==> src/rtl/ram_stream_reader.sv <==
// Streams a contiguous (wrapping) range of words out of a 1R1W synchronous RAM.
// A 3-entry FIFO plus one-read-in-flight credit hides the RAM read latency.
module ram_stream_reader #(
    parameter int width_p = 8,
    parameter int depth_p = 512
) (
    input  logic                       clk_i,
    input  logic                       reset_i,
    input  logic                       cmd_valid_i,
    output logic                       cmd_ready_o,
    input  logic [$clog2(depth_p)-1:0] cmd_addr_i,
    input  logic [$clog2(depth_p):0]   cmd_len_i,
    output logic                       ram_rd_valid_o,
    output logic [$clog2(depth_p)-1:0] ram_rd_addr_o,
    input  logic [width_p-1:0]         ram_rd_data_i,
    output logic                       data_valid_o,
    input  logic                       data_ready_i,
    output logic [width_p-1:0]         data_o,
    output logic                       data_last_o,
    output logic                       busy_o
);
    localparam int AW = $clog2(depth_p);
    localparam int LW = AW + 1;

    // Handshakes: a transfer happens on a rising edge where valid && ready;
    // the producer holds its payload stable while valid is high and ready is low.

    typedef enum logic [1:0] {IDLE, READ, DRAIN} state_t;

    state_t             r_state;
    logic [AW-1:0]      r_addr;
    logic [AW-1:0]      r_last_addr;
    logic [LW-1:0]      r_remaining;
    logic               r_inflight;
    logic               r_inflight_last;
    logic [width_p-1:0] r_fifo_data [3];
    logic [2:0]         r_fifo_last;
    logic [1:0]         r_wr_ptr;
    logic [1:0]         r_rd_ptr;
    logic [1:0]         r_count;

    logic               w_credit;
    logic               w_issue;
    logic               w_push;
    logic               w_pop;
    logic               w_cmd_fire;
    logic [LW-1:0]      w_len_sat;

    function automatic logic [1:0] ptr_next(input logic [1:0] p);
        return (p == 2'd2) ? 2'd0 : p + 2'd1;
    endfunction

    // A read in flight already owns a FIFO slot, so it counts against the credit.
    assign w_credit   = ({1'b0, r_count} + {2'b00, r_inflight}) < 3'd3;
    assign w_issue    = (r_state == READ) && (r_remaining != '0) && w_credit;
    assign w_push     = r_inflight;
    assign w_pop      = (r_count != 2'd0) && data_ready_i;
    assign w_cmd_fire = cmd_valid_i && cmd_ready_o;
    assign w_len_sat  = (cmd_len_i > LW'(depth_p)) ? LW'(depth_p) : cmd_len_i;

    assign cmd_ready_o    = (r_state == IDLE);
    assign ram_rd_valid_o = w_issue;
    assign ram_rd_addr_o  = w_issue ? r_addr : r_last_addr;
    assign data_valid_o   = (r_count != 2'd0);
    assign data_o         = r_fifo_data[r_rd_ptr];
    assign data_last_o    = data_valid_o && r_fifo_last[r_rd_ptr];
    assign busy_o         = (r_state != IDLE);

    always_ff @(posedge clk_i) begin
        if (!reset_i) begin
            r_state         <= IDLE;
            r_addr          <= '0;
            r_last_addr     <= '0;
            r_remaining     <= '0;
            r_inflight      <= 1'b0;
            r_inflight_last <= 1'b0;
            r_fifo_last     <= '0;
            r_wr_ptr        <= 2'd0;
            r_rd_ptr        <= 2'd0;
            r_count         <= 2'd0;
            for (int i = 0; i < 3; i++) begin
                r_fifo_data[i] <= '0;
            end
        end else begin
            if (w_push) begin
                r_fifo_data[r_wr_ptr] <= ram_rd_data_i;
                r_fifo_last[r_wr_ptr] <= r_inflight_last;
                r_wr_ptr              <= ptr_next(r_wr_ptr);
            end
            if (w_pop) begin
                r_rd_ptr <= ptr_next(r_rd_ptr);
            end
            case ({w_push, w_pop})
                2'b10:   r_count <= r_count + 2'd1;
                2'b01:   r_count <= r_count - 2'd1;
                default: r_count <= r_count;
            endcase

            r_inflight      <= w_issue;
            r_inflight_last <= w_issue && (r_remaining == LW'(1));
            if (w_issue) begin
                r_last_addr <= r_addr;
                r_addr      <= (r_addr == AW'(depth_p - 1)) ? '0 : r_addr + AW'(1);
                r_remaining <= r_remaining - LW'(1);
            end

            case (r_state)
                IDLE: begin
                    if (w_cmd_fire && (w_len_sat != '0)) begin
                        r_state     <= READ;
                        r_addr      <= cmd_addr_i;
                        r_remaining <= w_len_sat;
                    end
                end
                READ: begin
                    if (w_issue && (r_remaining == LW'(1))) begin
                        r_state <= DRAIN;
                    end
                end
                DRAIN: begin
                    if (w_pop && data_last_o) begin
                        r_state <= IDLE;
                    end
                end
                default: r_state <= IDLE;
            endcase
        end
    end
endmodule
==> config.mk <==
export PLATFORM = asap7
export DESIGN_NAME = ram_stream_reader
export DESIGN_NICKNAME = d
export VERILOG_FILES = /design/src/rtl/ram_stream_reader.sv
export SDC_FILE = /design/constraint.sdc
export NUM_CORES = 1
export LEC_CHECK = 0
export BUFFER_PORTS_ARGS = -buffer_cell BUFx2_ASAP7_75t_R
export CAP_MARGIN = 20
export CORE_MARGIN = 1
export CORE_UTILIZATION = 35
export CORNER = BC
export CTS_BUF_LIST = BUFx8_ASAP7_75t_R
export DETAILED_ROUTE_END_ITERATION = 8
export PLACE_DENSITY = 0.59
export SYNTH_ARGS = -nofsm -noshare
export SYNTH_HDL_FRONTEND = slang
export SYNTH_SLANG_ARGS = --single-unit
==> constraint.sdc <==
# times in ps, capacitances in fF
create_clock -name clk_i -period 250 [get_ports clk_i]
set_clock_uncertainty 5 [all_clocks]
set_input_delay 12.5 -clock clk_i [delete_from_list [all_inputs] [get_ports clk_i]]
set_output_delay 12.5 -clock clk_i [all_outputs]
set_load 2 [all_outputs]
==> results of run 1 <==
report_power, final:
| group | total [W] | internal, W | switching (W) |
|---|---|---|---|
| combinational | 0.000303 | 0.000151 | 0.000151 |
| clock | 0.000373 | 0.000194 | 0.000180 |
| sequential | 0.000529 | 0.000499 | 0.0000296 |
| total | 0.00120 | 0.000844 | 0.000360 |
path summary, 6_finish.rpt:
path	slack [ps]	endpoint	start
worst min-delay path	2	r_remaining[8]$_SDFF_PN0_	cmd_len_i[8]
worst min register to register	37	r_fifo_last[0]$_SDFFE_PN0P_	r_inflight_last$_SDFF_PN0_
worst max register to register	41	r_remaining[7]$_SDFF_PN0_	r_state[0]$_SDFFE_PN0P_
worst max-delay path	10	ram_rd_addr_o[0]	r_count[0]$_SDFFE_PN0P_
per-stage QoR:
step | util [%] | power (W)
final | 43.37 | 0.001205
after global placement | 39.43 | 0.0008094
after floorplan | - | 0.0007635
after detailed placement | 39.43 | 0.0008119
after CTS | 43.00 | 0.001193
after global routing | 43.37 | 0.001240
routing by layer:
metal  vias to the layer above  part of all wire (%)  global-route usage (%)
M1                        1647                     -                       -
M6                           0                     0                       0
M2                        2168                    41                   14.23
M5                           0                   3.0                   2.220
M7                           -                     0                       0
M4                          39                   7.9                   2.490
M3                         187                    48                   12.70
cells by family after synthesis:
logic type	share of synthesized area (%)
xor+xnor	1.209
buf+inv	7.977
flops	40.29
compound gates	28.10
simple gates	22.43
cells in the mapped netlist, drive strengths merged:
cell / number / share of area, %
XNOR2: 3 / 0.91
OR4: 7 / 1.3
AND2: 24 / 4.1
OR3: 10 / 1.7
OA31: 2 / 0.81
AO21: 26 / 4.2
OAI21: 4 / 0.86
OA21: 21 / 3.9
AND4: 9 / 1.8
DFFHQN: 75 / 40
AOI21: 25 / 5.4
OR2: 4 / 0.64
AO32: 14 / 3.0
NAND3: 2 / 0.83
XOR2: 1 / 0.30
AO221: 1 / 0.27
NAND2: 27 / 4.5
AOI211: 2 / 0.64
BUF: 20 / 3.3
INV: 57 / 4.6
AND5: 1 / 0.54
NOR2: 19 / 3.1
AO22: 29 / 7.1
AND3: 25 / 4.0
OA211: 9 / 1.9
flip-flops by register name, indices dropped and copies added (netlist names), named ones only:
signal           count
r_fifo_data         32
r_remaining         10
r_state              2
r_fifo_last          3
r_inflight_last      1
r_addr               9
r_wr_ptr             2
r_rd_ptr             2
r_last_addr          9
r_count              2
r_inflight           1
worst register-to-register path, stage by stage (launching register included):
cell and delay [ps]:
DFFHQNx1 47, AND3x1 35, OA31x2 48, AOI21x1 28, AO32x1 28, OA21x2 17
layout make-up:
cell class,count,area share [%]
Timing Repair Buffer,107,12.27
Clock inverter,6,0.7351
Multi-Input combinational cell,265,42.93
Sequential cell,75,33.53
Inverter,57,3.854
Clock buffer,10,2.673
Tap cell,90,4.010
what timing repair did:
action	4_1_cts	5_1_grt
setup buffers	0	5
gates resized for setup	1	5
setup endpoints to repair	9	9
hold endpoints to repair	54	0
pin swaps	3	2
hold buffers	43	0
==> metrics.md, run 1 <==
| Metric | Value |
|---|---|
| Largest stage delay on the critical path | `50 ps` |
| Post-route antenna net violation count | `0` |
| CP Depth | `6` |
| Area grow syn2layout | `20.58%` |
| Worst slew pin tran | `113.5 ps` |
| Most common cell after layout, fill and taps aside | `BUFx2` |
| Area of placed instances | `between 50 and 60 sq um` |
| Crit. End Element | `output port` |
| Port bufs | `52` |
| Overall Global Routing Usage | `roughly 6.5%` |
| Most used cell, CP | `AND3x1` |
| Status | `complete, no violations` |
| Syn Inst Count | `approximately 420` |
| Core Area | `150.9 sq um` |
| Place WS | `29.73 ps` |
| M3 WL | `between 500 and 600 um` |
| ANT cells | `0` |
| Slew headroom | `between 60% and 70%` |
| Clock transition at the registers of the reported paths | `around 12 ps` |
| Final min period | `between 200 and 250 ps` |
| Critical Path Start Type | `flip-flop` |
| Mean Syn Cell Area | `0.1302 sq um` |
| Storage element area | `roughly 22 sq um` |
| Pleak | `roughly 40 nW` |
| Fmax | `4165 MHz` |
| Max Cap Violations | `0` |
| WL final | `between 1000 and 1500 um` |
| 1st-iter DRT viols | `around 120` |
| Yosys reg bits | `75` |
| Num CTS Buffers | `9` |
| Final hold vios | `0` |
| Distinct cell type count after synthesis | `36` |
| CTS root buf | `BUFx8` |
| Via count | `4041` |
| Clock Latency Late Sink | `between 40 and 50 ps` |
| Delay-heaviest family, CP | `simple AND/OR/NAND/NOR gates` |
| WS Path Type | `reg -> out` |
| CP Data Arrival Time | `223 ps` |
| Synthesized area | `roughly 54 sq um` |
| WL M4 | `about 86 um` |
| Final period util | `between 90% and 100%` |
| Largest net degree at the start of global routing | `42` |
| DRC Markers | `0` |
| Dpl hpwl | `~740 um` |
| Final setup viols | `0` |
| Yosys warns | `1` |
| R2R cell count | `5` |
| First-pass iteration count of the detailed router | `4` |
| Crit Path Max Fanout | `10` |
| Placer Congestion | `0.5181` |
| Post-route cell area | `about 65 sq um` |
| Fin Hold WS | `between 2 and 2.5 ps` |
| Ports | `53` |
| Peak supply drop | `between 4000 and 5000 uV` |
| Fin cells | `approximately 600` |
| Layout Nets | `546` |
| Die X-Extent | `between 10 and 15 um` |
| Syn nets | `between 400 and 500` |
| Slowest cell on crit path | `DFFHQNx2` |
| CP cell instances | `AO21x1, AND3x1, BUFx3, AND3x1, AOI21x1, BUFx2` |
| DR vias/cell | `around 6.6` |
| Worst path required time | `~230 ps` |
| Worst path bufs/invs | `2` |
| Slew Limit Fails | `0` |
| Final setup TNS | `0 ps` |
| Overflow after GRT | `0` |
| Row count | `45` |
| Routed WL per cell | `1.774 um` |
| Htree depth | `3` |
| CTS tree | `built` |
| CTS sink cnt | `75` |
| Multi-input combinational cell area | `28.10 sq um` |
| Die height | `between 10 and 15 um` |
| Worst Hold Class | `in -> reg` |
| Seq/Total Area, Yosys | `about two fifths` |
| First-pass GRT wire length | `1761 um` |
| Vias in the first global route | `3820` |
| Fillers | `a little over 700` |
| RSZ-0062 raised after global routing | `false` |
| Initial Util | `a little over a third` |
| Commonest non-fill, non-tap cells in the layout | `BUFx2 (95), DFFHQNx1 (70), INVx1 (55), AO22x1 (27)` |
| Cell Pwr Density | `approximately 18000 nW/um^2` |
| Share of cells above drive strength 1 | `about two fifths` |
| Final WS setup | `a little under 10 ps` |
| Total placed cells including tap cells | `546` |
| Die footprint | `roughly 210 sq um` |
| Clock Path Buffers | `2` |
| DRT M2 WL | `439 um` |
| Hold path cells | `4` |
No activity file was read; power rests on OpenSTA's default activity.
==> run 2, diff against run 1 <==
ABC_AREA = 1   (was default)
PLACE_DENSITY = 0.58   (was 0.59)
==> metrics.md, run 2 <==
| Metric | Value |
|---|---|
| CTS sink cnt | `75 (unchanged)` |
| Distinct cell type count after synthesis | `29 (was 36)` |
| Row count | `46 (was 45)` |
| Layout Nets | `588 (was 546)` |
| Fillers | `784 (was 723)` |
| Clock Path Buffers | `2 (unchanged)` |
| Syn Inst Count | `447 (was 417)` |
| Top FF cell, synth | `DFFHQNx1 (unchanged)` |
| ANT cells | `0 (unchanged)` |
| Most used cell, CP | `NAND2x1 (was AND3x1)` |
| Pwr Total | `0.001402 W (was 0.001205 W)` |
| Final hold vios | `0 (unchanged)` |
| Yosys warns | `1 (unchanged)` |
| Status | `complete, no violations (unchanged)` |
| Final period util | `95.39% (was 96.05%)` |
| Synthesized area | `56.88 sq um (was 54.28 sq um)` |
| Vias in the first global route | `3924 (was 3820)` |
| Post-route antenna net violation count | `0 (unchanged)` |
| Area grow syn2layout | `21.30% (was 20.58%)` |
| Htree depth | `3 (unchanged)` |
| Via count | `3877 (was 4041)` |
| First-pass iteration count of the detailed router | `3 (was 4)` |
| Synth async-reset ratio | `0% (unchanged)` |
| Critical Path Start Type | `flip-flop (unchanged)` |
| Initial Util | `36.09% (was 35.97%)` |
| Mean Syn Cell Area | `0.1272 sq um (was 0.1302 sq um)` |
| Overflow after GRT | `0 (unchanged)` |
| WL final | `1078 um (was 1082 um)` |
| CTS tree | `built (unchanged)` |
| Clock transition at the registers of the reported paths | `12 ps (about the same)` |
| Max reg flops | `32 (unchanged)` |
| Most common cell after layout, fill and taps aside | `BUFx2 (unchanged)` |
| DR vias/cell | `5.937 (was 6.625)` |
| Die height | `14.75 um (was 14.45 um)` |
| Seq/Total Area, Yosys | `38.45% (was 40.29%)` |
| Routed WL per cell | `1.651 um (was 1.774 um)` |
| Crit. End Element | `output port (unchanged)` |
| Yosys reg bits | `75 (unchanged)` |
| Die footprint | `217.5 sq um (was 208.9 sq um)` |
| Crit Path Max Fanout | `13 (was 10)` |
| Commonest non-fill, non-tap cells in the layout | `BUFx2 (106), DFFHQNx1 (75), INVx1 (62), NAND2x1 (50), NOR2x1 (50) (was BUFx2 (95), DFFHQNx1 (70), INVx1 (55), AO22x1 (27))` |
| Slew Limit Fails | `0 (unchanged)` |
| Synth area leader | `DFFHQNx1 (unchanged)` |
| Final setup viols | `0 (unchanged)` |
| Final setup TNS | `0 ps (unchanged)` |
| Post-synthesis xor/xnor area fraction | `3.948% (was 1.209%)` |
| Syn nets | `478 (was 448)` |
| Cells taking the most area after synthesis | `DFFHQNx1 (38%), NAND2x1 (7.7%), NOR2x1 (7.7%), AO21x1 (6.9%), AOI21x1 (6.8%) (was DFFHQNx1 (40%), AO22x1 (6.5%), AOI21x1 (5.4%), INVx1 (4.4%), AO21x1 (4.2%))` |
| Largest regs | `r_fifo_data (32), r_remaining (10) (unchanged)` |
| Dpl hpwl | `746.5 um (was 737.5 um)` |
| Overall Global Routing Usage | `6.463% (was 6.477%)` |
| Slowest cell on crit path | `DFFHQNx1 (was DFFHQNx2)` |
| Delay-heaviest family, CP | `simple AND/OR/NAND/NOR gates (unchanged)` |
| Largest net degree at the start of global routing | `25 (was 42)` |
| Biggest register | `r_fifo_data (unchanged)` |
| 1st-iter DRT viols | `58 (was 119)` |
| Clock Latency Late Sink | `42 ps (about the same)` |
| Cell Pwr Density | `20330 nW/um^2 (was 18410 nW/um^2)` |
| Placer Congestion | `0.5132 (was 0.5181)` |
| CP Data Arrival Time | `221 ps (was 223 ps)` |
| CP cell instances | `NAND2x1, NOR2x1, NAND2x2, OAI21x1, BUFx10, NAND2x1, OA21x2, BUFx2 (was AO21x1, AND3x1, BUFx3, AND3x1, AOI21x1, BUFx2)` |
| Largest family of logic cells by synthesized area | `compound AO/OA/AOI/OAI gates (unchanged)` |
| Share of cells above drive strength 1 | `32.09% (was 39.42%)` |
| Slew headroom | `65.43% (was 64.52%)` |
| Worst path bufs/invs | `2 (unchanged)` |
| Largest stage delay on the critical path | `40 ps (was 50 ps)` |
| Peak supply drop | `4794 uV (was 4273 uV)` |
| Port bufs | `52 (unchanged)` |
| Fmax | `4193 MHz (was 4165 MHz)` |
| Final min period | `238.5 ps (was 240.1 ps)` |
| Core Area | `157.6 sq um (was 150.9 sq um)` |
| Pleak | `41.33 nW (was 40.06 nW)` |
| Worst slew pin tran | `110.6 ps (was 113.5 ps)` |
| Count leader, synth | `DFFHQNx1 (unchanged)` |
| Worst path required time | `233 ps (about the same)` |
| Simple-Gate Fraction of Synth Area | `22.46% (was 22.43%)` |
| Die X-Extent | `14.75 um (was 14.45 um)` |
| Post-synth top cells | `DFFHQNx1 (75), INVx1 (61), NAND2x1 (50), NOR2x1 (50), AO21x1 (45) (was DFFHQNx1 (75), INVx1 (55), AO22x1 (27))` |
| Num CTS Buffers | `9 (unchanged)` |
| DRC Markers | `0 (unchanged)` |
| Area share of the largest cell type after synthesis | `38.45% (was 40.29%)` |
| Adder-cell share of the synthesized area | `0% (unchanged)` |
| RSZ-0062 raised after global routing | `true (was false)` |
| First-pass GRT wire length | `1766 um (was 1761 um)` |
| Ports | `53 (unchanged)` |
| Compound-Gate Fraction of Synth Area | `26.61% (was 28.10%)` |
| Max Cap Violations | `0 (unchanged)` |
| WS Path Type | `reg -> out (unchanged)` |
| CTS root buf | `BUFx8 (unchanged)` |
| Worst Hold Class | `in -> reg (unchanged)` |
## run 2: cell count changes after synthesis, moves of 10 or more
cell / change
NOR2x1: +31
NAND2x1: +24
AO21x1: +19
AO32x1: -14
AND3x1: -13
XOR2x2: +13
AND2x2: -10
OA21x2: -10
## run 2: logic make-up (layout without fill, tap and decap cells)
logic type | count (synthesis) | after routing
AND/OR/NAND/NOR | 138 | 138
AO/OA/AOI/OAI | 136 | 136
flip-flops | 75 | 75
XOR/XNOR | 14 | 14
buffers and inverters | 84 | 198
## run 2: what timing repair did
item,4_1_cts,5_1_grt
endpoints found under the setup margin,10,10
hold buffers,53,1
gates cloned,1,0
setup buffers,2,4
pin swaps,1,4
hold endpoints to repair,52,1
resized for setup,3,0
## run 2: worst paths after layout
| path | start | end | slack, ps | cells after the start |
|---|---|---|---|---|
| hold / removal | cmd_addr_i[3] | r_addr[3]$_SDFF_PN0_ | 4 | 5 |
| hold reg to reg | r_fifo_last[2]$_SDFFE_PN0P_ | r_fifo_last[2]$_SDFFE_PN0P_ | 39 | 2 |
| setup reg to reg | r_remaining[6]$_SDFF_PN0_ | r_addr[5]$_SDFF_PN0_ | 34 | 9 |
| setup / recovery | r_remaining[6]$_SDFF_PN0_ | ram_rd_addr_o[1] | 12 | 8 |
## run 2: cell type report
type / count / area (sq um) / share of cell area [%]
clock inverters: 2 / 0.1166 / 0.1691
flip-flops and latches: 75 / 21.87 / 31.70
multi-input cells: 288 / 30.15 / 43.70
inverters: 64 / 2.887 / 4.184
repair buffers: 119 / 9.010 / 13.06
well taps: 92 / 2.683 / 3.888
clock buffers: 13 / 2.274 / 3.297
## run 2: per-stage QoR
step / std cells / cell area (sq um) / util, % / hold WS (ps) / worst slack, ps
2_1_floorplan: 447 / 56.88 / - / 10.02 / 52.91
3_3_place_gp: 577 / 61.95 / 39.31 / 24.80 / 26.57
3_5_place_dp: 577 / 61.95 / 39.31 / 24.78 / 22.87
4_1_cts: 648 / 68.57 / 43.51 / 0.9082 / 6.260
5_1_grt: 653 / 68.99 / 43.77 / 1.555 / -0.7261
6_report: 653 / 68.99 / 43.77 / 3.950 / 11.51
## run 2: power breakdown
| group | switching (W) | internal, W | total (W) |
|---|---|---|---|
| clock network | 0.000161 | 0.000236 | 0.000398 |
| registers | 0.0000321 | 0.000515 | 0.000548 |
| logic | 0.000241 | 0.000216 | 0.000457 |
## run 2: tightest hold or removal path, stage by stage
cell and delay (ps):
BUFx2 10, BUFx2 12, BUFx2 13, AOI22x1 8, AOI21x1 7
## run 2: layer usage
metal,vias up,share of wire [%],wire length (um),global-route usage [%]
M1,1675,-,-,-
M2,2061,41,446,13.69
M3,104,49,528,12.84
M4,37,6.2,67,2.835
M5,0,3.3,36,2.181
M6,0,0,0,0
M7,-,0,0,0
